This design was run with modified .lib files in place of the original ASAP7 PDK's. Gate delays, capacitances and power were changed (see the excerpt below), so these are not the results of the original ASAP7. The PDK's .lef, .gds and wire RC files are unchanged.

--- src/rtl/pc_window_profiler.sv ---
// pc_window_profiler
//   Multi-channel cycle profiler that watches the processor PC. Each channel
//   counts enabled cycles between a programmable start PC and stop PC. It
//   supports single-shot and repeat (accumulate) modes. Cycle and hit counters
//   saturate and set a sticky overflow flag.
//
// Ports
//   clk, reset            rising-edge clock, synchronous active-high reset
//   enable, pc            processor enable and current program counter
//   cfg_we/cfg_sel/...    per-channel start/stop/repeat configuration write
//   arm, clear            per-channel control pulses (clear beats arm)
//   rd_sel                readback channel select
//   rd_count/rd_hits/rd_state  registered readback of the selected channel
//   done, overflow        per-channel status (done decoded from state)

// One profiling window: FSM, counters and configuration registers.
module pc_window_channel #(
  parameter int ADDR_WIDTH  = 8,
  parameter int COUNT_WIDTH = 32
) (
  input  logic                   clk,
  input  logic                   reset,
  input  logic                   enable,
  input  logic [ADDR_WIDTH-1:0]  pc,
  input  logic                   cfg_we,
  input  logic [ADDR_WIDTH-1:0]  cfg_start,
  input  logic [ADDR_WIDTH-1:0]  cfg_stop,
  input  logic                   cfg_repeat,
  input  logic                   arm,
  input  logic                   clear,
  output logic [COUNT_WIDTH-1:0] count,
  output logic [15:0]            hits,
  output logic [1:0]             state,
  output logic                   done,
  output logic                   overflow
);
  localparam logic [1:0] ST_IDLE    = 2'd0;
  localparam logic [1:0] ST_ARMED   = 2'd1;
  localparam logic [1:0] ST_RUNNING = 2'd2;
  localparam logic [1:0] ST_DONE    = 2'd3;

  localparam logic [COUNT_WIDTH-1:0] COUNT_MAX = '1;

  logic [ADDR_WIDTH-1:0] start_pc;
  logic [ADDR_WIDTH-1:0] stop_pc;
  logic                  rep;
  logic                  quiet;

  // Configuration may only change while the window is not in flight.
  assign quiet = (state == ST_IDLE) || (state == ST_DONE);
  assign done  = (state == ST_DONE);

  always_ff @(posedge clk) begin
    if (reset) begin
      state    <= ST_IDLE;
      count    <= '0;
      hits     <= '0;
      overflow <= 1'b0;
      start_pc <= '0;
      stop_pc  <= '0;
      rep      <= 1'b0;
    end else begin
      if (cfg_we && quiet) begin
        start_pc <= cfg_start;
        stop_pc  <= cfg_stop;
        rep      <= cfg_repeat;
      end
      if (clear) begin
        state    <= ST_IDLE;
        count    <= '0;
        hits     <= '0;
        overflow <= 1'b0;
      end else begin
        case (state)
          ST_IDLE: if (arm) state <= ST_ARMED;
          // The start-match cycle is not counted and is never a stop match,
          // which makes start==stop measure the gap between visits.
          ST_ARMED: if (enable && pc == start_pc) state <= ST_RUNNING;
          ST_RUNNING: begin
            if (enable) begin
              if (count == COUNT_MAX) overflow <= 1'b1;
              else                    count    <= count + COUNT_WIDTH'(1);
              if (pc == stop_pc) begin
                if (hits == 16'hFFFF) overflow <= 1'b1;
                else                  hits     <= hits + 16'd1;
                // Repeat keeps the count so successive windows accumulate.
                state <= rep ? ST_ARMED : ST_DONE;
              end
            end
          end
          default: if (arm) state <= ST_ARMED; // DONE: re-arm keeps totals
        endcase
      end
    end
  end
endmodule

module pc_window_profiler #(
  parameter int ADDR_WIDTH   = 8,
  parameter int COUNT_WIDTH  = 32,
  parameter int NUM_CHANNELS = 4,
  parameter int SEL_WIDTH    = (NUM_CHANNELS > 1) ? $clog2(NUM_CHANNELS) : 1
) (
  input  logic                    clk,
  input  logic                    reset,
  input  logic                    enable,
  input  logic [ADDR_WIDTH-1:0]   pc,
  input  logic                    cfg_we,
  input  logic [SEL_WIDTH-1:0]    cfg_sel,
  input  logic [ADDR_WIDTH-1:0]   cfg_start,
  input  logic [ADDR_WIDTH-1:0]   cfg_stop,
  input  logic                    cfg_repeat,
  input  logic [NUM_CHANNELS-1:0] arm,
  input  logic [NUM_CHANNELS-1:0] clear,
  input  logic [SEL_WIDTH-1:0]    rd_sel,
  output logic [COUNT_WIDTH-1:0]  rd_count,
  output logic [15:0]             rd_hits,
  output logic [1:0]              rd_state,
  output logic [NUM_CHANNELS-1:0] done,
  output logic [NUM_CHANNELS-1:0] overflow
);
  logic [NUM_CHANNELS-1:0][COUNT_WIDTH-1:0] ch_count;
  logic [NUM_CHANNELS-1:0][15:0]            ch_hits;
  logic [NUM_CHANNELS-1:0][1:0]             ch_state;
  logic                                     rd_valid;

  for (genvar g = 0; g < NUM_CHANNELS; g++) begin : g_ch
    // An out-of-range cfg_sel matches no channel, so the write is dropped.
    logic cfg_hit;
    assign cfg_hit = cfg_we && (cfg_sel == SEL_WIDTH'(g));

    pc_window_channel #(
      .ADDR_WIDTH (ADDR_WIDTH),
      .COUNT_WIDTH(COUNT_WIDTH)
    ) u_ch (
      .clk       (clk),
      .reset     (reset),
      .enable    (enable),
      .pc        (pc),
      .cfg_we    (cfg_hit),
      .cfg_start (cfg_start),
      .cfg_stop  (cfg_stop),
      .cfg_repeat(cfg_repeat),
      .arm       (arm[g]),
      .clear     (clear[g]),
      .count     (ch_count[g]),
      .hits      (ch_hits[g]),
      .state     (ch_state[g]),
      .done      (done[g]),
      .overflow  (overflow[g])
    );
  end

  assign rd_valid = (int'(rd_sel) < NUM_CHANNELS);

  always_ff @(posedge clk) begin
    if (reset || !rd_valid) begin
      rd_count <= '0;
      rd_hits  <= '0;
      rd_state <= '0;
    end else begin
      rd_count <= ch_count[rd_sel];
      rd_hits  <= ch_hits[rd_sel];
      rd_state <= ch_state[rd_sel];
    end
  end
endmodule

--- config.mk ---
export PLATFORM = asap7
export DESIGN_NAME = pc_window_profiler
export DESIGN_NICKNAME = d
export VERILOG_FILES = /design/src/rtl/pc_window_profiler.sv
export SDC_FILE = /design/constraint.sdc
export NUM_CORES = 1
export LEC_CHECK = 0
export BC_NLDM_LIB_FILES = /design/modified/asap7sc7p5t_AO_RVT_FF_nldm_211120.lib /design/modified/asap7sc7p5t_INVBUF_RVT_FF_nldm_220122.lib /design/modified/asap7sc7p5t_OA_RVT_FF_nldm_211120.lib /design/modified/asap7sc7p5t_SIMPLE_RVT_FF_nldm_211120.lib /design/modified/asap7sc7p5t_SEQ_RVT_FF_nldm_220123.lib
export BUFFER_PORTS_ARGS = -buffer_cell BUFx2_ASAP7_75t_R
export CAP_MARGIN = 30
export CORE_UTILIZATION = 28
export CORNER = BC
export DETAILED_ROUTE_END_ITERATION = 12
export RECOVER_POWER = 100
export SYNTH_ARGS = -nofsm -noshare
export SYNTH_HDL_FRONTEND = slang
export SYNTH_SLANG_ARGS = --single-unit
--- constraint.sdc ---
# times in ps, capacitances in fF
create_clock -name clk -period 240 [get_ports clk]
set_input_delay 24 -clock clk [delete_from_list [all_inputs] [get_ports clk]]
set_output_delay 24 -clock clk [all_outputs]
set_load 2 [all_outputs]
--- asap7_excerpts/config.mk ---
# Some lines of asap7/config.mk
# The design's config.mk overrides what is set with ?=.
export DONT_USE_CELLS          = *x1p*_ASAP7* *xp*_ASAP7*
export DONT_USE_CELLS          += SDF* ICG*
export MIN_ROUTING_LAYER       ?= M2
export MIN_CLK_ROUTING_LAYER   ?= M4
export MAX_ROUTING_LAYER       ?= M7
--- asap7_excerpts/tech.lef ---
# Some lines of asap7/lef/asap7_tech_1x_201209.lef
LAYER M1
  TYPE ROUTING ;
  DIRECTION VERTICAL ;
  PITCH 0.036 ;
  WIDTH 0.018 ;
END M1
LAYER M2
  TYPE ROUTING ;
  DIRECTION HORIZONTAL ;
  WIDTH 0.018 ;
  PITCH 0.045 0.036 ;
END M2
LAYER M3
  TYPE ROUTING ;
  DIRECTION VERTICAL ;
  PITCH 0.036 ;
  WIDTH 0.018 ;
END M3
LAYER M4
  TYPE ROUTING ;
  DIRECTION HORIZONTAL ;
  PITCH 0.048 ;
  WIDTH 0.024 ;
END M4
LAYER M5
  TYPE ROUTING ;
  DIRECTION VERTICAL ;
  PITCH 0.048 ;
  WIDTH 0.024 ;
END M5
LAYER M6
  TYPE ROUTING ;
  DIRECTION HORIZONTAL ;
  PITCH 0.064 ;
  WIDTH 0.032 ;
END M6
LAYER M7
  TYPE ROUTING ;
  DIRECTION VERTICAL ;
  PITCH 0.064 ;
  WIDTH 0.032 ;
  TYPE ROUTING ;
  DIRECTION VERTICAL ;
END M7
# Some lines of asap7/lef/asap7sc7p5t_28_R_1x_220121a.lef
SITE asap7sc7p5t
  CLASS CORE ;
  SIZE 0.054 BY 0.270 ;
END asap7sc7p5t
--- asap7_excerpts/setRC.tcl ---
# Some lines of asap7/setRC.tcl
# Resistance in kohm and capacitance in fF, per um of wire. Final timing uses extracted values instead.
set_layer_rc -layer M2 -resistance 4.62311E-02 -capacitance 1.84542E-01
set_layer_rc -layer M3 -resistance 3.63251E-02 -capacitance 1.53955E-01
set_layer_rc -layer M4 -resistance 2.03083E-02 -capacitance 1.89434E-01
set_layer_rc -layer M5 -resistance 1.93005E-02 -capacitance 1.71593E-01
set_layer_rc -layer M6 -resistance 1.18619E-02 -capacitance 1.76146E-01
set_layer_rc -layer M7 -resistance 1.25311E-02 -capacitance 1.47030E-01
set_wire_rc -signal -resistance 3.23151E-02 -capacitance 1.73323E-01
set_wire_rc -clock -resistance 5.13971E-02 -capacitance 1.44549E-01
--- asap7_excerpts/modified/cells.lib ---
/* modified .lib (not the original values) */
/* Excerpt of the modified library that the flow read. It holds, for a selection of cell families,
   the type with the most total area after synthesis (run 1). It also covers part of the worst setup
   path after layout (run 1). Delay tables are given for some arcs of that path, cut to the rows and
   columns near its slews and loads. Of an arc's conditions, only those that set its delay on the
   path are kept. The other tables are samples, cut to their first index points. Units and nominal
   conditions, the same in each file, are given once. Everything else is left out. */
/* /design/modified/asap7sc7p5t_AO_RVT_FF_nldm_211120.lib (modified) */
library (asap7sc7p5t_AO_RVT_FF_nldm_211120) {
  delay_model : table_lookup;
  capacitive_load_unit (1,ff);
  leakage_power_unit : "1pW";
  time_unit : "1ps";
  voltage_unit : "1V";
  nom_voltage : 0.77;
  lu_table_template (delay_template_7x7_x1) {
    variable_1 : input_net_transition;
    variable_2 : total_output_net_capacitance;
  }
  cell (AO21x1_ASAP7_75t_R) {
    area : 0.08748;
    leakage_power () {
      value : 84.4756;
    }
    pin (Y) {
      direction : output;
      function : "(A1 * A2) + (B)";
      max_capacitance : 46.08;
      timing () {
        related_pin : "A1";
        timing_sense : positive_unate;
        timing_type : combinational;
        cell_rise (delay_template_7x7_x1) {
          index_1 ("5, 10");
          index_2 ("0.72, 1.44");
          values ( \
            "7.99858, 9.47414", \
            "8.5681, 10.0461" \
          );
        }
      }
    }
    pin (A1) {
      direction : input;
      capacitance : 0.713009;
    }
    pin (A2) {
      direction : input;
      capacitance : 0.729299;
    }
    pin (B) {
      direction : input;
      capacitance : 0.729632;
    }
  }
}
/* /design/modified/asap7sc7p5t_INVBUF_RVT_FF_nldm_220122.lib (modified) */
library (asap7sc7p5t_INVBUF_RVT_FF_nldm_211120) {
  lu_table_template (delay_template_7x7_x1) {
    variable_1 : input_net_transition;
    variable_2 : total_output_net_capacitance;
  }
  cell (BUFx2_ASAP7_75t_R) {
    area : 0.0729;
    leakage_power () {
      value : 61.7548;
    }
    pin (Y) {
      direction : output;
      function : "A";
      max_capacitance : 92.16;
    }
    pin (A) {
      direction : input;
      capacitance : 0.773236;
    }
  }
  cell (BUFx6f_ASAP7_75t_R) {
    area : 0.1458;
    pin (Y) {
      direction : output;
      function : "A";
      max_capacitance : 184.32;
      timing () {
        related_pin : "A";
        timing_sense : positive_unate;
        timing_type : combinational;
        cell_rise (delay_template_7x7_x1) {
          index_1 ("40, 80, 160");
          index_2 ("2.88, 5.76, 11.52, 23.04");
          values ( \
            "12.5716, 13.7492, 15.7578, 19.3917", \
            "15.5895, 16.837, 18.9126, 22.5523", \
            "19.2658, 20.6565, 22.8487, 26.5506" \
          );
        }
      }
    }
    pin (A) {
      direction : input;
      capacitance : 1.78643;
    }
  }
  cell (INVx1_ASAP7_75t_R) {
    area : 0.04374;
    leakage_power () {
      value : 37.5086;
    }
    pin (Y) {
      direction : output;
      function : "!A";
      max_capacitance : 46.08;
      timing () {
        related_pin : "A";
        timing_sense : negative_unate;
        timing_type : combinational;
        cell_rise (delay_template_7x7_x1) {
          index_1 ("5, 10, 20");
          index_2 ("0.72, 1.44, 2.88");
          values ( \
            "4.89066, 6.75026, 10.3917", \
            "6.28242, 8.33379, 11.9588", \
            "8.25202, 10.9769, 15.2706" \
          );
        }
      }
    }
    pin (A) {
      direction : input;
      capacitance : 0.738413;
    }
  }
}
/* /design/modified/asap7sc7p5t_OA_RVT_FF_nldm_211120.lib (modified) */
library (asap7sc7p5t_OA_RVT_FF_nldm_211120) {
  lu_table_template (delay_template_7x7_x1) {
    variable_1 : input_net_transition;
    variable_2 : total_output_net_capacitance;
  }
  power_lut_template (power_template_7x7_x1) {
    variable_1 : input_transition_time;
    variable_2 : total_output_net_capacitance;
  }
  cell (OA211x2_ASAP7_75t_R) {
    area : 0.11664;
    leakage_power () {
      value : 75.8103;
    }
    pin (Y) {
      direction : output;
      function : "(A1 * B * C) + (A2 * B * C)";
      max_capacitance : 92.16;
      timing () {
        related_pin : "B";
        timing_sense : positive_unate;
        timing_type : combinational;
        when : "(A1 * A2 * C)";
        cell_fall (delay_template_7x7_x1) {
          index_1 ("5, 10, 20");
          index_2 ("1.44, 2.88");
          values ( \
            "19.9453, 22.1908", \
            "21.1805, 23.4235", \
            "23.6201, 25.8663" \
          );
        }
      }
      internal_power () {
        related_pin : "C";
        when : "(!A1 * A2 * B)";
        rise_power (power_template_7x7_x1) {
          index_1 ("5, 10, 20");
          index_2 ("1.44, 2.88, 5.76");
          values ( \
            "0.476486, 0.488942, 0.508114", \
            "0.472067, 0.484102, 0.503439", \
            "0.466583, 0.47675, 0.48268" \
          );
        }
      }
    }
    pin (A1) {
      direction : input;
      capacitance : 0.579048;
    }
    pin (A2) {
      direction : input;
      capacitance : 0.610348;
    }
    pin (B) {
      direction : input;
      capacitance : 0.467608;
    }
    pin (C) {
      direction : input;
      capacitance : 0.478569;
    }
  }
}
/* /design/modified/asap7sc7p5t_SIMPLE_RVT_FF_nldm_211120.lib (modified) */
library (asap7sc7p5t_SIMPLE_RVT_FF_nldm_250407) {
  lu_table_template (delay_template_7x7) {
    variable_1 : input_net_transition;
    variable_2 : total_output_net_capacitance;
  }
  power_lut_template (power_template_7x7) {
    variable_1 : input_transition_time;
    variable_2 : total_output_net_capacitance;
  }
  cell (AND3x1_ASAP7_75t_R) {
    area : 0.08748;
    cell_leakage_power : 45.1376;
    leakage_power () {
      value : 45.1376;
    }
    pin (Y) {
      direction : output;
      function : "(A * B * C)";
      max_capacitance : 46.08;
      timing () {
        related_pin : "A";
        timing_sense : positive_unate;
        timing_type : combinational;
        cell_rise (delay_template_7x7) {
          index_1 ("5, 10");
          index_2 ("0.72, 1.44");
          values ( \
            "8.17754, 9.5066", \
            "8.82948, 10.1511" \
          );
        }
      }
    }
    pin (A) {
      direction : input;
      capacitance : 0.881985;
    }
    pin (B) {
      direction : input;
      capacitance : 0.826803;
    }
    pin (C) {
      direction : input;
      capacitance : 0.871313;
    }
  }
  cell (NAND2x1_ASAP7_75t_R) {
    area : 0.08748;
    cell_leakage_power : 69.3717;
    leakage_power () {
      value : 69.3717;
    }
    pin (Y) {
      direction : output;
      function : "(!A) + (!B)";
      max_capacitance : 46.08;
      internal_power () {
        related_pin : "B";
        rise_power (power_template_7x7) {
          index_1 ("5, 10, 20");
          index_2 ("0.72, 1.44, 2.88");
          values ( \
            "0.347049, 0.379437, 0.409071", \
            "0.316529, 0.344629, 0.377313", \
            "0.30574, 0.32255, 0.345102" \
          );
        }
      }
    }
    pin (A) {
      direction : input;
      capacitance : 1.51057;
    }
    pin (B) {
      direction : input;
      capacitance : 1.51277;
    }
  }
  cell (NAND2x2_ASAP7_75t_R) {
    area : 0.1458;
    pin (Y) {
      direction : output;
      function : "(!A) + (!B)";
      max_capacitance : 92.16;
      timing () {
        related_pin : "B";
        timing_sense : negative_unate;
        timing_type : combinational;
        cell_rise (delay_template_7x7) {
          index_1 ("20, 40");
          index_2 ("11.52, 23.04, 46.08");
          values ( \
            "17.661, 28.4303, 49.8061", \
            "22.4732, 33.2947, 54.7118" \
          );
        }
      }
    }
    pin (A) {
      direction : input;
      capacitance : 2.93873;
    }
    pin (B) {
      direction : input;
      capacitance : 3.11046;
    }
  }
  cell (NOR2x1_ASAP7_75t_R) {
    area : 0.08748;
    cell_leakage_power : 35.3221;
    leakage_power () {
      value : 35.3221;
    }
    pin (Y) {
      direction : output;
      function : "(!A * !B)";
      max_capacitance : 46.08;
      timing () {
        related_pin : "A";
        timing_sense : negative_unate;
        timing_type : combinational;
        cell_rise (delay_template_7x7) {
          index_1 ("5, 10, 20");
          index_2 ("0.72, 1.44, 2.88");
          values ( \
            "4.39324, 5.61638, 8.0087", \
            "5.18236, 6.44454, 8.84883", \
            "6.199, 7.70387, 10.3754" \
          );
        }
      }
    }
    pin (A) {
      direction : input;
      capacitance : 1.44896;
    }
    pin (B) {
      direction : input;
      capacitance : 1.46857;
    }
  }
  cell (OR3x1_ASAP7_75t_R) {
    area : 0.08748;
    cell_leakage_power : 87.368;
    leakage_power () {
      value : 87.368;
    }
    pin (Y) {
      direction : output;
      function : "(A) + (B) + (C)";
      max_capacitance : 46.08;
      timing () {
        related_pin : "B";
        timing_sense : positive_unate;
        timing_type : combinational;
        cell_fall (delay_template_7x7) {
          index_1 ("10, 20, 40");
          index_2 ("2.88, 5.76, 11.52");
          values ( \
            "21.3977, 27.2409, 38.049", \
            "23.1412, 28.9845, 39.7944", \
            "26.093, 32.0419, 42.9126" \
          );
        }
      }
    }
    pin (A) {
      direction : input;
      capacitance : 0.784434;
    }
    pin (B) {
      direction : input;
      capacitance : 0.735824;
    }
    pin (C) {
      direction : input;
      capacitance : 0.775522;
    }
  }
  cell (OR4x1_ASAP7_75t_R) {
    area : 0.10206;
    pin (Y) {
      direction : output;
      function : "(A) + (B) + (C) + (D)";
      max_capacitance : 46.08;
      timing () {
        related_pin : "C";
        timing_sense : positive_unate;
        timing_type : combinational;
        cell_fall (delay_template_7x7) {
          index_1 ("10, 20, 40");
          index_2 ("5.76, 11.52");
          values ( \
            "32.7103, 43.8662", \
            "34.1058, 45.2613", \
            "36.655, 47.8364" \
          );
        }
      }
    }
    pin (A) {
      direction : input;
      capacitance : 0.788316;
    }
    pin (B) {
      direction : input;
      capacitance : 0.736374;
    }
    pin (C) {
      direction : input;
      capacitance : 0.734801;
    }
    pin (D) {
      direction : input;
      capacitance : 0.756532;
    }
  }
  cell (XOR2x2_ASAP7_75t_R) {
    area : 0.16038;
    cell_leakage_power : 187.687;
    leakage_power () {
      value : 187.687;
    }
    pin (Y) {
      direction : output;
      function : "(A * !B) + (!A * B)";
      max_capacitance : 92.16;
      timing () {
        related_pin : "A";
        timing_sense : non_unate;
        timing_type : combinational;
        cell_rise (delay_template_7x7) {
          index_1 ("5, 10");
          index_2 ("1.44, 2.88");
          values ( \
            "19.2461, 21.4001", \
            "20.4687, 22.6261" \
          );
        }
      }
    }
    pin (A) {
      direction : input;
      capacitance : 1.0257;
    }
    pin (B) {
      direction : input;
      capacitance : 1.11419;
    }
  }
}
/* /design/modified/asap7sc7p5t_SEQ_RVT_FF_nldm_220123.lib (modified) */
library (asap7sc7p5t_SEQ_RVT_FF_nldm_220123) {
  lu_table_template (delay_template_7x7) {
    variable_1 : input_net_transition;
    variable_2 : total_output_net_capacitance;
  }
  power_lut_template (passive_power_template_7x1) {
    variable_1 : input_transition_time;
  }
  cell (DFFHQNx1_ASAP7_75t_R) {
    area : 0.2916;
    leakage_power () {
      value : 168.782;
    }
    pin (QN) {
      direction : output;
      function : "IQN";
      max_capacitance : 46.08;
      timing () {
        related_pin : "CLK";
        timing_sense : non_unate;
        timing_type : rising_edge;
        cell_fall (delay_template_7x7) {
          index_1 ("10, 20");
          index_2 ("2.88, 5.76");
          values ( \
            "33.6141, 40.5241", \
            "35.7278, 42.6401" \
          );
        }
      }
    }
    pin (CLK) {
      direction : input;
      capacitance : 0.53767;
      internal_power () {
        when : "(!D * !QN)";
        fall_power (passive_power_template_7x1) {
          index_1 ("5, 10");
          values ( \
            "1.08761, 1.07883" \
          );
        }
      }
    }
    pin (D) {
      direction : input;
      capacitance : 0.639991;
    }
    ff (IQN,IQNN) {
      clocked_on : "CLK";
      next_state : "!D";
    }
  }
}
Results with the modified .lib:
; After elaboration in Yosys (flattened, before gate mapping)
; Cells that the tools add are included.
[word_totals]
reg_bits = 322
input_bits = 41
output_inout_bits = 58
elab_cells = 178
[classes]
addsub = 8
n_lt_le_gt_ge = 1
n_eq_ne = 43
muxes = 42
bitwise = 8
n_reduce_logical = 45
[ops]
columns = op, n
row1 = $add 32x1->32 const B, 4
row2 = $eq 32x32->1 const B, 4
row3 = $add 16x1->16 const B, 4
row4 = $bmux 32 s2, 1
row5 = $eq 16x16->1 const B, 4
row6 = $eq 8x8->1, 8
row7 = $mux 2, 21
row8 = $bmux 16 s2, 1
row9 = $mux 32, 1
row10 = $reduce_and 4->1, 8
row11 = $eq 2x2->1 const B, 10
row12 = $mux 16, 1
row13 = $ne 2x1->1 const B, 8
row14 = $pmux 2 s2, 4
row15 = $logic_and 1x1->1, 12
row16 = $mux 1, 12
row17 = $reduce_and 3->1, 4
row18 = $reduce_bool 3->1, 4
row19 = $eq 2x1->1 const B, 5
row20 = $logic_not 2->1, 5
row21 = $ne 2x2->1 const B, 4
row22 = $not 1->1, 8
row23 = $reduce_and 2->1, 4
row24 = $reduce_or 2->1, 4
row25 = other kinds (3), 6

; Logic depth before layout (Yosys ltp)
; Gate-level depths: netlist (run 1).
[logic_depth]
ltp_word = 4
mapped_depth = 8
ltp_nobuf = 6

; Modules after synthesis
; A second synthesis (run 1) with hierarchy kept.
[unflattened]
hier_cells = 1980
hier_area_um2 = 250.834
[modules_own_cells]
columns = mod, instances, cells_per_inst, area_each_um2, seq_area_each_um2
row1 = pc_window_channel (g_ch[0].u_ch ...), 3, 392, 50.899, 19.829
row2 = pc_window_channel (g_ch[3].u_ch), 1, 413, 53.246, 19.829
row3 = pc_window_profiler, 1, 391, 44.892, 14.580

; Worst setup path after synthesis (run 1)
; OpenSTA, ideal clock, no wires.
[synth_timing]
path_kind = register to register
startpoint = reg g_ch[3].u_ch.count[9]
endpoint = reg g_ch[3].u_ch.count[30]
setup_ps = 11.5
arrival_time_ps = 185.9
path_slack_ps = 42.7
stages_incl_launch_ff = 7
path_buffers = 0
cell_sequence = DFFHQNx1 > OR5x1 > OR5x1 > OR4x1 > OR4x1 > XOR2x2 > AND2x2
[synth_between]
elab_chain_cells = 3
elab_cells_between_ends = 4
classes_between = add/sub: 1 / eq/ne: 1 / bitwise: 1 / reduce/logical: 1
[synth_lines]
columns = item, line_no
row1 = from (decl), 31  ; output logic [COUNT_WIDTH-1:0] count,
row2 = from (signal assigned), 82  ; else count <= count + COUNT_WIDTH'(1);
row3 = "parallel branches: the longest is 3 deep, another holds $add 32x1->32", -
; Several ways; the timed one is not identified.
; A chain may end at the register's enable or synchronous reset.

; Final worst setup path (run 1)
[layout_timing]
startpoint = reg g_ch[0].u_ch.hits[3]
endpoint = reg g_ch[0].u_ch.hits[8]
[layout_between]
elab_chain_cells = 3
elab_cells_between_ends = 4
classes_between = add/sub: 1 / eq/ne: 1 / bitwise: 1 / reduce/logical: 1
[layout_lines]
columns = item, line_no
row1 = from (decl), 32  ; output logic [15:0] hits,
row2 = from (signal assigned), 85  ; else hits <= hits + 16'd1;
row3 = "parallel branches: the longest is 3 deep, another holds $add 16x1->16", -
; Several ways; the timed one is not identified.

; Cells and area after synthesis (run 1), for the excerpt's cell types
[synth_cell_usage]
columns = cell_type, n, total_area_um2
row1 = DFFHQNx1, 322, 93.895
row2 = OA211x2, 205, 23.911
row3 = NAND2x1, 218, 19.071
row4 = XOR2x2, 74, 11.868
row5 = INVx1, 213, 9.317
row6 = BUFx2, 120, 8.748
row7 = AND3x1, 93, 8.136
row8 = OR3x1, 77, 6.736
row9 = OR4x1, 64, 6.532
row10 = NOR2x1, 39, 3.412
row11 = AO21x1, 28, 2.449
row12 = BUFx6f, 1, 0.146
row13 = NAND2x2, 1, 0.146
row14 = other types (19), 421, 47.472
row15 = total, 1876, 241.838

; Worst setup path after layout (run 1), arc by arc
; With extracted wires. A load is pins plus wire; the timer also models wire resistance, so a delay can differ from the table's value at that load.
[layout_path_start]
path_kind = register to register
launch_clk_at_ps = 48.3
[layout_arcs]
columns = cell_type, arc, edges, wire_delay_in_ps, input_slew_ps, load_cap_fF, arc_delay_ps
row1 = DFFHQNx1, CLK -> QN, rise -> fall, 0.0, 18.1, 4.22, 38.3
row2 = OR5x1, D -> Y, fall -> fall, 0.5, 25.6, 6.47, 41.3
row3 = OR4x1, C -> Y, fall -> fall, 1.3, 33.7, 7.03, 38.0
row4 = OR3x1, B -> Y, fall -> fall, 0.6, 33.8, 4.82, 29.1
row5 = NAND2x2, B -> Y, fall -> rise, 0.2, 23.7, 17.79, 22.6
row6 = BUFx6f, A -> Y, rise -> rise, 2.6, 44.8, 10.58, 15.5
row7 = OAI21x1, A1 -> Y, rise -> fall, 0.8, 10.7, 0.53, 4.8
row8 = OA211x2, B -> Y, fall -> fall, 0.0, 8.5, 0.75, 19.7
[layout_path_end]
arrival_time_ps = 263.5
required_ps = 283.4
path_slack_ps = 19.9

Results with the modified .lib:
==> summary.md, run 1 <==
| Metric | Value |
|---|---|
| Root Driver | BUFx8 |
| DR vias/cell | 7.48 |
| CTS Hold Bufs | 44 |
| Die ar. | 985 µm² |
| Slowest stage delay, CP | 41 ps |
| Busiest grt layer | M2 |
| Via count | 16600 |
| Num rows | 108 |
| Cell Pwr Density | 21400 mW/mm² |
| Slew @ Worst Pin | 130 ps |
| Post-cts resize count | 0 |
| Maxcap violations | 0 |
| FFs w/ async S/R, synth | 0% |
| CTS H-tree lvls | 1 |
| Clock buffer depth | 3 |
| Share of the yosys chip area belonging to registers | 38.8% |
| Grt M2 use | 16.1% |
| CTS Buf Count | 15 |
| Crit path time final | 220 ps |
| Post-Synthesis Net Count | 1917 |
| Worst-skew pair later-pin latency | 52 ps |
| Ys Warns | 1 |
| Per-cell routed wire length | 2.45 µm |
| Adder-cell share of the synthesized area | 0% |
| Clock transition at path regs | 18 ps |
| Share of cells above drive strength 1 | 36.1% |
| FILL cells | 3800 |
| Status | completed |
| Fin crit share | 91.7% |
| Synth top cells by count | DFFHQNx1, NAND2x1, INVx1 |
| Core Box Area | 855 µm² |
| Worst-path cell chain | OR5x1 -> OR4x1 -> OR3x1 -> NAND2x2 -> BUFx6f -> OAI21x1 -> OA211x2 |
| Max VDD drop | 9070 µV |
| Vias in the first global route | 14900 |
| Post-route ant nets | 0 |
| CP Launch Type | flop |
| Die height | 31.4 µm |
| Slew Limit Headroom | 59.5% |
| M4 Resource Use GR | 1.16% |
| Routability Congestion | 0.590 |
| Max Fclk | 4540 MHz |
| P&R area growth vs syn | 7.26% |
| Post-CTS Setup Bufs | 0 |
| Syn Std Cell Area | 242 µm² |
| Mapped Cells | 1876 |
| Most common cell in the synthesized netlist | DFFHQNx1 |
| Critical path type | reg2reg |
| TritonCTS clock tree | done |
| Final hold slack | 2.25 ps |
| Tightest Hold Check Type | in2reg |
| Top cells by area, synth | DFFHQNx1, OA211x2, NAND2x1 |
| Post-synth top area share | 38.8% |
| PortBufs | 98 |
| Routed wire length | 5450 µm |
| DR iter-0 viols | 469 |
| Final setup fails | 0 |
| Post-synthesis simple-gate area fraction | 26.6% |
| Leading area contributor after synthesis | DFFHQNx1 |
| Post-Place Worst Slack | 31.5 ps |
| Post-synthesis compound-gate area fraction | 18.8% |
| # diodes | 0 |
| CP Max Fanout | 17 |
| DRC violations left | 0 |
| Final Max Slew Viols | 0 |
| First-pass GRT wire length | 8220 µm |
| Main synth FF type | DFFHQNx1 |
| Lkg Pwr | 160 nW |
| Main combinational cell family by area after synthesis | simple AND/OR/NAND/NOR gates |
| Synthesized flop and latch total | 322 |
| Worst setup margin | 19.9 ps |
| Worst Path Required | 283 ps |
| M3 Usage GRT | 12.9% |
| RSZ-0062 raised after global routing | false |
| Fin Setup TNS | 0 ps |
| Hold Vio Cnt, Final | 0 |
| Syn avg cell area | 0.129 µm² |
| Global Route Usage Sum | 6.43% |
| Unique masters post-synth | 32 |
| Clk sinks | 322 |
| Crit path max-delay cell type | OR5x1 |
| XOR/XNOR share of the synthesized area | 8.16% |
| Drt first pass iters | 5 |
| DPL Wire Length | 4150 µm |
| Nets | 1986 |
| Die width | 31.4 µm |
| Arrival @ worst endpoint | 264 ps |
| GR Overflow Total | 0 |
| Starting Density | 28.3% |
| Io pins | 99 |
| Crit. End Element | flop |
| Final Skew | 8.84 ps |
| Largest net degree at the start of global routing | 69 |
==> cell type report <==
class | count | area (µm²) | area share [%]
timing repair buffer | 176 | 13.3 | 5.11
clock inverter | 8 | 0.977 | 0.377
multi-input combinational | 1217 | 129 | 49.9
clock buffer | 17 | 4.61 | 1.78
inverter | 213 | 9.33 | 3.60
sequential | 322 | 93.9 | 36.2
tap | 271 | 7.90 | 3.05
==> where the power goes <==
part | internal [W] | total [W] | leakage, nW | switching [W]
clock | 0.00105 | 0.00180 | 3.71 | 0.000748
combinational | 0.000374 | 0.000618 | 96.6 | 0.000245
sequential | 0.00310 | 0.00314 | 59.3 | 0.0000394
==> cell families (layout without fill, tap and decap cells) <==
kind of cell,after synthesis,after routing
buffers and inverters,337,414
AO/OA/AOI/OAI,401,401
flip-flops,322,322
XOR/XNOR,123,123
AND/OR/NAND/NOR,693,693
==> registers in the layout (all words and copies together), names as in the netlist <==
signal / flops
g_ch.u_ch.stop_pc: 32
rd_state: 2
rd_count: 32
g_ch.u_ch.count: 128
g_ch.u_ch.start_pc: 32
g_ch.u_ch.overflow: 4
g_ch.u_ch.state: 8
g_ch.u_ch.rep: 4
rd_hits: 16
g_ch.u_ch.hits: 64
==> stage by stage <==
step / instance area [µm²] / instances / power, W / util [%]
floorplan: 242 / 1876 / 0.00374 / -
global placement: 251 / 2155 / 0.00383 / 29.4
detailed placement: 251 / 2155 / 0.00383 / 29.4
CTS: 260 / 2224 / 0.00558 / 30.4
global route: 259 / 2224 / 0.00564 / 30.3
finish: 259 / 2224 / 0.00556 / 30.3
==> layout by cell type (no fill, tap or decap), types with 2 or more instances in the layout <==
master    synthesis  layout
AOI211x1          5       5
BUFx8             0       3
AND4x1           31      31
AOI21x1          21      21
OR3x1            77      78
DFFHQNx1        322     322
AND2x2           67      67
OR5x1            31      32
OAI21x1          71      71
BUFx16f           0      12
BUFx2           120     155
AND3x1           93      93
OR4x1            64      65
NOR2x1           39      39
XOR2x2           74      74
NAND3x1           4       4
XNOR2x2          49      49
OA211x2         205     205
BUFx3             3      19
INVx1           213     217
BUFx6f            1       2
AO32x1            4       4
NAND2x1         218     218
AO21x1           28      28
OR2x2            47      47
NOR3x1           10      10
OA21x2           65      65
AND5x1            8       8
==> critical path, delay by kind of cell (launching register included) <==
| kind | cells | cell delay (ps) |
|---|---|---|
| DFF | 1 | 38 |
| AOI/OAI and AO/OA | 2 | 25 |
| buffers and inverters | 1 | 16 |
| and+or+nand+nor | 4 | 131 |
==> routing by layer <==
layer | share of wire, % | vias to the layer above | wire length, µm
M3 | 49 | 757 | 2650
M5 | 2.0 | 2 | 108
M6 | 0 | 0 | 0
M2 | 42 | 9254 | 2310
M1 | - | 6554 | -
M7 | 0 | - | 0
M4 | 6.9 | 59 | 378
==> worst paths after layout <==
kind                    startpoint                     to  slack, ps  cells past startpoint
max           g_ch[0].u_ch.hits[3]   g_ch[0].u_ch.hits[8]         20                      7
min reg2reg  g_ch[0].u_ch.hits[15]  g_ch[0].u_ch.hits[15]         30                      1
max reg2reg   g_ch[0].u_ch.hits[3]   g_ch[0].u_ch.hits[8]         20                      7
min                     cfg_repeat       g_ch[3].u_ch.rep          2                      3
Power figures use the tool's default switching activity.
==> run 2, diff against run 1 <==
--- a/config.mk
+++ b/config.mk
@@ -10,7 +10,9 @@
 export CAP_MARGIN = 30
 export CORE_UTILIZATION = 28
 export CORNER = BC
+export CTS_BUF_LIST = BUFx2_ASAP7_75t_R BUFx4_ASAP7_75t_R BUFx8_ASAP7_75t_R
 export DETAILED_ROUTE_END_ITERATION = 12
+export GPL_TIMING_DRIVEN = 0
 export RECOVER_POWER = 100
 export SYNTH_ARGS = -nofsm -noshare
 export SYNTH_HDL_FRONTEND = slang
Results with the modified .lib:
==> run 2 against run 1 <==
  * Cell area is 2.3% higher
  * Via count grew 5.0%
  * Maximum frequency rose by 1.7%
  * Critical endpoint is now g_ch[0].u_ch.hits[2]
  * Largest power group unchanged
  * Utilization up 0.71 points
  * Total power rose by 5.7%
  * Critical path type unchanged
  * Sequential power barely moved
  * Wire length up 11%
  * First-iteration DRC count shrank 3.2%
  * Global-route usage up 0.66 points
  * Largest cell class unchanged
  * Sequential cell count is the same
  * Final cell count increased by 4.2%
==> summary.md, run 2 (synthesized netlist as in run 1, its figures left out) <==
| Metric | Value |
|---|---|
| Status | completed |
| First-pass GRT wire length | 8890 µm |
| Most frequent cells in the layout | DFFHQNx1, BUFx2, INVx1 |
| Cell Pwr Density | 22100 mW/mm² |
| Largest net degree at the start of global routing | 16 |
| Max VDD drop | 7840 µV |
| CTS H-tree lvls | 1 |
| Sequential share of power | 53.7% |
| DR iter-0 viols | 454 |
| PortBufs | 88 |
| Switch Pwr | 0.00108 W |
| Nets | 2066 |
| Commonest non-fill, non-tap cell in the layout | DFFHQNx1 |
| GR Overflow Total | 0 |
| Final hold slack | 4.08 ps |
| Clock transition at path regs | 11 ps |
| Arrival @ worst endpoint | 257 ps |
| DRC violations left | 0 |
| Worst Path Required | 281 ps |
| Maxcap violations | 0 |
| Post-cts resize count | 0 |
| Slowest stage delay, CP | 39 ps |
| Switching share of power | 18.4% |
| P&R area growth vs syn | 9.77% |
| Die ar. | 985 µm² |
| RSZ-0062 raised after global routing | false |
| Clock power frac | 35.3% |
| TritonCTS clock tree | done |
| Tightest Hold Check Type | in2reg |
| Critical path type | reg2reg |
| Crit path max-delay cell type | DFFHQNx1 |
| Max Fclk | 4620 MHz |
| Worst-skew pair later-pin latency | 48 ps |
| Post-route ant nets | 0 |
| Crit. End Element | flop |
| Lkg Pwr | 163 nW |
| Biggest register | g_ch.u_ch.count |
| Starting Density | 28.3% |
| FILL cells | 3827 |
| Area of the multi-input gates | 129 µm² |
| Share of cells above drive strength 1 | 39.0% |
| Combinational Power Share | 11.0% |
| CTS Buf Count | 30 |
| Routability Congestion | 0.592 |
| Hold Vio Cnt, Final | 0 |
| Core Box Area | 855 µm² |
| Slew @ Worst Pin | 79.8 ps |
| Global Route Usage Sum | 7.09% |
| Clk sinks | 322 |
| Register area | 93.9 µm² |
| Final Max Slew Viols | 0 |
| CP Max Fanout | 10 |
| Final setup fails | 0 |
| Vias in the first global route | 15700 |
| Fin Setup TNS | 0 ps |
| Worst-path cell chain | OR5x1 -> OR4x1 -> OR3x1 -> NAND2x2 -> BUFx6f -> OAI21x1 -> OA211x2 |
| CP Launch Type | flop |
| Number of flip-flops under the largest register name | 128 |
| Per-cell routed wire length | 2.61 µm |
| DR vias/cell | 7.53 |
| Crit path time final | 217 ps |
| Regs by FF count | g_ch.u_ch.count: 128 flops, g_ch.u_ch.hits: 64 flops |
| DPL Wire Length | 4640 µm |
| Clock buffer depth | 3 |
| Io pins | 99 |
| Final Skew | 4.71 ps |
| Internal power | 0.00479 W |
| Fin crit share | 90.2% |
| Num rows | 108 |
| Via count | 17500 |
| Drt first pass iters | 4 |
| Worst path bufs/invs | 1 |
| Routed wire length | 6040 µm |
| Die width | 31.4 µm |
| # diodes | 0 |
| Delay-heaviest family, CP | simple AND/OR/NAND/NOR gates |
| Die height | 31.4 µm |
| Root Driver | BUFx8 |
| Slew Limit Headroom | 75.1% |
==> run 2: cell count changes in the layout (fill, tap and decap cells not counted), moves of 4 or more <==
cell / change
BUFx16f: -12
INVx3: +4
INVx2: +4
BUFx3: -18
BUFx8: +32
BUFx2: +84
==> run 2: path summary, 6_finish.rpt <==
| path | start | slack, ps | cells after the start | to |
|---|---|---|---|---|
| max | g_ch[0].u_ch.hits[0] | 23 | 7 | g_ch[0].u_ch.hits[2] |
| min | cfg_start[5] | 4 | 3 | g_ch[0].u_ch.start_pc[5] |
| max reg2reg | g_ch[0].u_ch.hits[0] | 23 | 7 | g_ch[0].u_ch.hits[2] |
| min reg2reg | g_ch[0].u_ch.hits[15] | 29 | 1 | g_ch[0].u_ch.hits[15] |
==> run 2: worst reg2reg max path: cells and delay by family (launching register included) <==
family                 cells  stage delay [ps]
buffers and inverters      1               17
AOI/OAI and AO/OA          2               28
DFF                        1               39
and+or+nand+nor            4              128
==> run 2: layout make-up <==
type,instances,area share [%]
multi-input cells,1217,48.8
flip-flops and latches,322,35.4
inverters,213,3.51
plain buffers,124,3.44
repair buffers,117,3.21
well taps,271,2.98
clock buffers,35,2.31
clock inverters,18,0.428
==> run 2: timing repair <==
action,in CTS,in global routing
hold endpoints to repair,73,0
hold buffers,29,0
setup buffers,0,0
==> run 2: power groups by stage <==
stage          clock network (W)  registers (W)  logic [W]
2_1_floorplan                  0        0.00323   0.000510
3_3_place_gp                   0        0.00323   0.000625
3_5_place_dp                   0        0.00324   0.000628
4_1_cts                  0.00208        0.00316   0.000647
5_1_grt                  0.00214        0.00315   0.000667
6_report                 0.00207        0.00315   0.000647
==> run 2: layer usage <==
layer	GRT usage [%]	wire length [µm]	vias up	part of all wire (%)
M2	18.0	2560	9694	42
M3	13.5	2770	938	46
M1	-	-	6727	-
M6	0	0	0	0
M4	1.87	581	97	9.6
M5	1.07	128	0	2.1
M7	0	0	-	0
==> run 2: per-stage QoR <==
stage          instance area, µm²  cells  power [W]  setup slack, ps  utilization [%]
6_report                      265   2317    0.00587             23.5             31.0
3_5_place_dp                  256   2235    0.00386             32.3             30.0
4_1_cts                       266   2317    0.00588             33.7             31.1
2_1_floorplan                 242   1876    0.00374             42.7                -
3_3_place_gp                  256   2235    0.00386             32.7             30.0
5_1_grt                       265   2317    0.00596             19.5             31.0
==> run 3, diff against run 2 <==
--- a/config.mk
+++ b/config.mk
@@ -13,6 +13,7 @@
 export CTS_BUF_LIST = BUFx2_ASAP7_75t_R BUFx4_ASAP7_75t_R BUFx8_ASAP7_75t_R
 export DETAILED_ROUTE_END_ITERATION = 12
 export GPL_TIMING_DRIVEN = 0
+export MAX_ROUTING_LAYER = M5
 export RECOVER_POWER = 100
 export SYNTH_ARGS = -nofsm -noshare
 export SYNTH_HDL_FRONTEND = slang
Results with the modified .lib:
==> run 3 against run 2 <==
  * Critical path depth shrank 1
  * Sequential power is essentially flat
  * Sequential cell count unchanged
  * Maximum frequency increased by 0.14%
  * Global-route usage is 2.1 points higher
  * Non-clock buffer count stayed put
  * Cell area unchanged
  * Combinational power about the same
  * Count of clock-buffer cells in the layout unchanged
  * Register-to-register slack about the same
  * Critical path type unchanged
  * Largest power group unchanged
==> summary.md, run 3 (synthesized netlist as in run 1, its figures left out) <==
| Metric | Value |
|---|---|
| Worst setup margin | 23.8 ps |
| Crit. End Element | flop |
| CTS Buf Count | 30 |
| Share of cells above drive strength 1 | 39.0% |
| DR vias/cell | 7.57 |
| CP Launch Type | flop |
| TritonCTS clock tree | done |
| Reg2Reg Setup Slack | 24 ps |
| Worst-path cell chain | OR5x1 -> OR4x1 -> OR3x1 -> NAND2x2 -> BUFx2 -> OA211x2 |
| Arrival @ worst endpoint | 253 ps |
| Commonest non-fill, non-tap cell in the layout | DFFHQNx1 |
| CTS Hold Bufs | 29 |
| Routability Congestion | 0.655 |
| Per-cell routed wire length | 2.61 µm |
| GR Overflow Total | 0 |
| Largest net degree at the start of global routing | 16 |
| Slowest stage delay, CP | 39 ps |
| Max Fclk | 4620 MHz |
| Maxcap violations | 0 |
| Worst Path Required | 277 ps |
| DPL Wire Length | 4640 µm |
| Area of the multi-input gates | 129 µm² |
| Post-Place Worst Slack | 32.2 ps |
| Hold Path Depth | 3 |
| # diodes | 0 |
| Worst-skew pair later-pin latency | 48 ps |
| Regs by FF count | g_ch.u_ch.count: 128 flops, g_ch.u_ch.hits: 64 flops |
| Core Box Area | 855 µm² |
| Clock transition at path regs | 10 ps |
| Drt first pass iters | 4 |
| Status | completed |
| Routed wire length | 6060 µm |
| Num rows | 108 |
| Max VDD drop | 7820 µV |
| Critical path type | reg2reg |
| First-pass GRT wire length | 8890 µm |
| Via count | 17500 |
| Final Max Slew Viols | 0 |
| Global Route Usage Sum | 9.22% |
| Starting Density | 28.3% |
| CP Max Fanout | 10 |
| Fin crit share | 90.1% |
| Hold wc startpoint | cfg_repeat |
| Reg2reg end | g_ch[0].u_ch.hits[6] |
| Slew Limit Headroom | 75.6% |
| PortBufs | 88 |
| Clk sinks | 322 |
| Biggest register | g_ch.u_ch.count |
| Worst reg-to-reg path cell count | 6 |
| Vias in the first global route | 15600 |
| Crit path time final | 216 ps |
| DR iter-0 viols | 436 |
| Hold Path End | g_ch[2].u_ch.rep |
| Fin Setup TNS | 0 ps |
| Final Skew | 5.44 ps |
| Top Layer Used | M5 |
| Cell Pwr Density | 22100 mW/mm² |
| CTS H-tree lvls | 1 |
| DRC violations left | 0 |
| Post-route ant nets | 0 |
| Tightest Hold Check Type | in2reg |
| Die height | 31.4 µm |
| Die ar. | 985 µm² |
| Most frequent cells in the layout | DFFHQNx1, BUFx2, INVx1 |
| P&R area growth vs syn | 9.77% |
| Nets | 2066 |
| Worst r2r src | g_ch[0].u_ch.hits[0] |
| Root Driver | BUFx8 |
| Final setup fails | 0 |
| Clock buffer depth | 3 |
| Post-cts resize count | 0 |
| Crit path max-delay cell type | DFFHQNx1 |
| Lkg Pwr | 163 nW |
| Register area | 93.9 µm² |
| Hold Vio Cnt, Final | 0 |
| Routed wl M4 | 558 µm |
| RSZ-0062 raised after global routing | false |
| M3 WL | 2800 µm |
| Number of flip-flops under the largest register name | 128 |
| Die width | 31.4 µm |
| Io pins | 99 |
| Slew @ Worst Pin | 78.2 ps |
| DRT M2 WL | 2580 µm |
| Post-CTS Setup Bufs | 0 |
| FILL cells | 3827 |
[run 3: cell counts in the layout (fill, tap and decap cells not counted)]
No cell type changed its count.
[run 3: layer usage]
layer,vias up,global-route usage (%)
M1,6727,-
M5,0,0.990
M4,91,1.73
M6,0,-
M7,-,-
M2,9764,18.1
M3,966,13.6
[run 3: critical path: cells and delay by family, from the launching register on]
| kind | cells | cell delay (ps) |
|---|---|---|
| AOI/OAI and AO/OA | 1 | 18 |
| buffers and inverters | 1 | 19 |
| DFF | 1 | 39 |
| and+or+nand+nor | 4 | 124 |
[run 3: per-stage QoR]
step	utilization [%]	hold slack (ps)	power [W]	instance area [µm²]	std cells
3_3_place_gp	30.0	28.9	0.00386	256	2235
4_1_cts	31.1	0.173	0.00588	266	2317
5_1_grt	31.0	2.03	0.00596	265	2317
2_1_floorplan	-	28.0	0.00374	242	1876
6_report	31.0	4.39	0.00587	265	2317
3_5_place_dp	30.0	29.5	0.00386	256	2235
[run 3: worst max-delay path by stage]
stage	start	depth (start not counted)	slack, ps	to
global placement	g_ch[3].u_ch.count[9]	6	33	g_ch[3].u_ch.count[30]
global route	g_ch[0].u_ch.hits[0]	7	20	g_ch[0].u_ch.hits[2]
finish	g_ch[0].u_ch.hits[0]	6	24	g_ch[0].u_ch.hits[6]
floorplan	g_ch[3].u_ch.count[9]	6	43	g_ch[3].u_ch.count[30]
CTS	g_ch[0].u_ch.hits[0]	6	34	g_ch[0].u_ch.hits[7]
detailed placement	g_ch[3].u_ch.count[9]	6	32	g_ch[3].u_ch.count[30]
[run 3: area by class of cell]
class | instances | share of cell area (%)
Timing Repair Buffer | 117 | 3.21
Clock buffer | 35 | 2.31
Sequential cell | 322 | 35.4
Clock inverter | 18 | 0.428
Tap cell | 271 | 2.98
Buffer | 124 | 3.44
Multi-Input combinational cell | 1217 | 48.8
Inverter | 213 | 3.51
[run 3: power breakdown]
part	leakage (nW)	switching [W]	internal (W)
logic	99.2	0.000262	0.000384
registers	59.3	0.0000362	0.00312
clock network	4.57	0.000783	0.00129
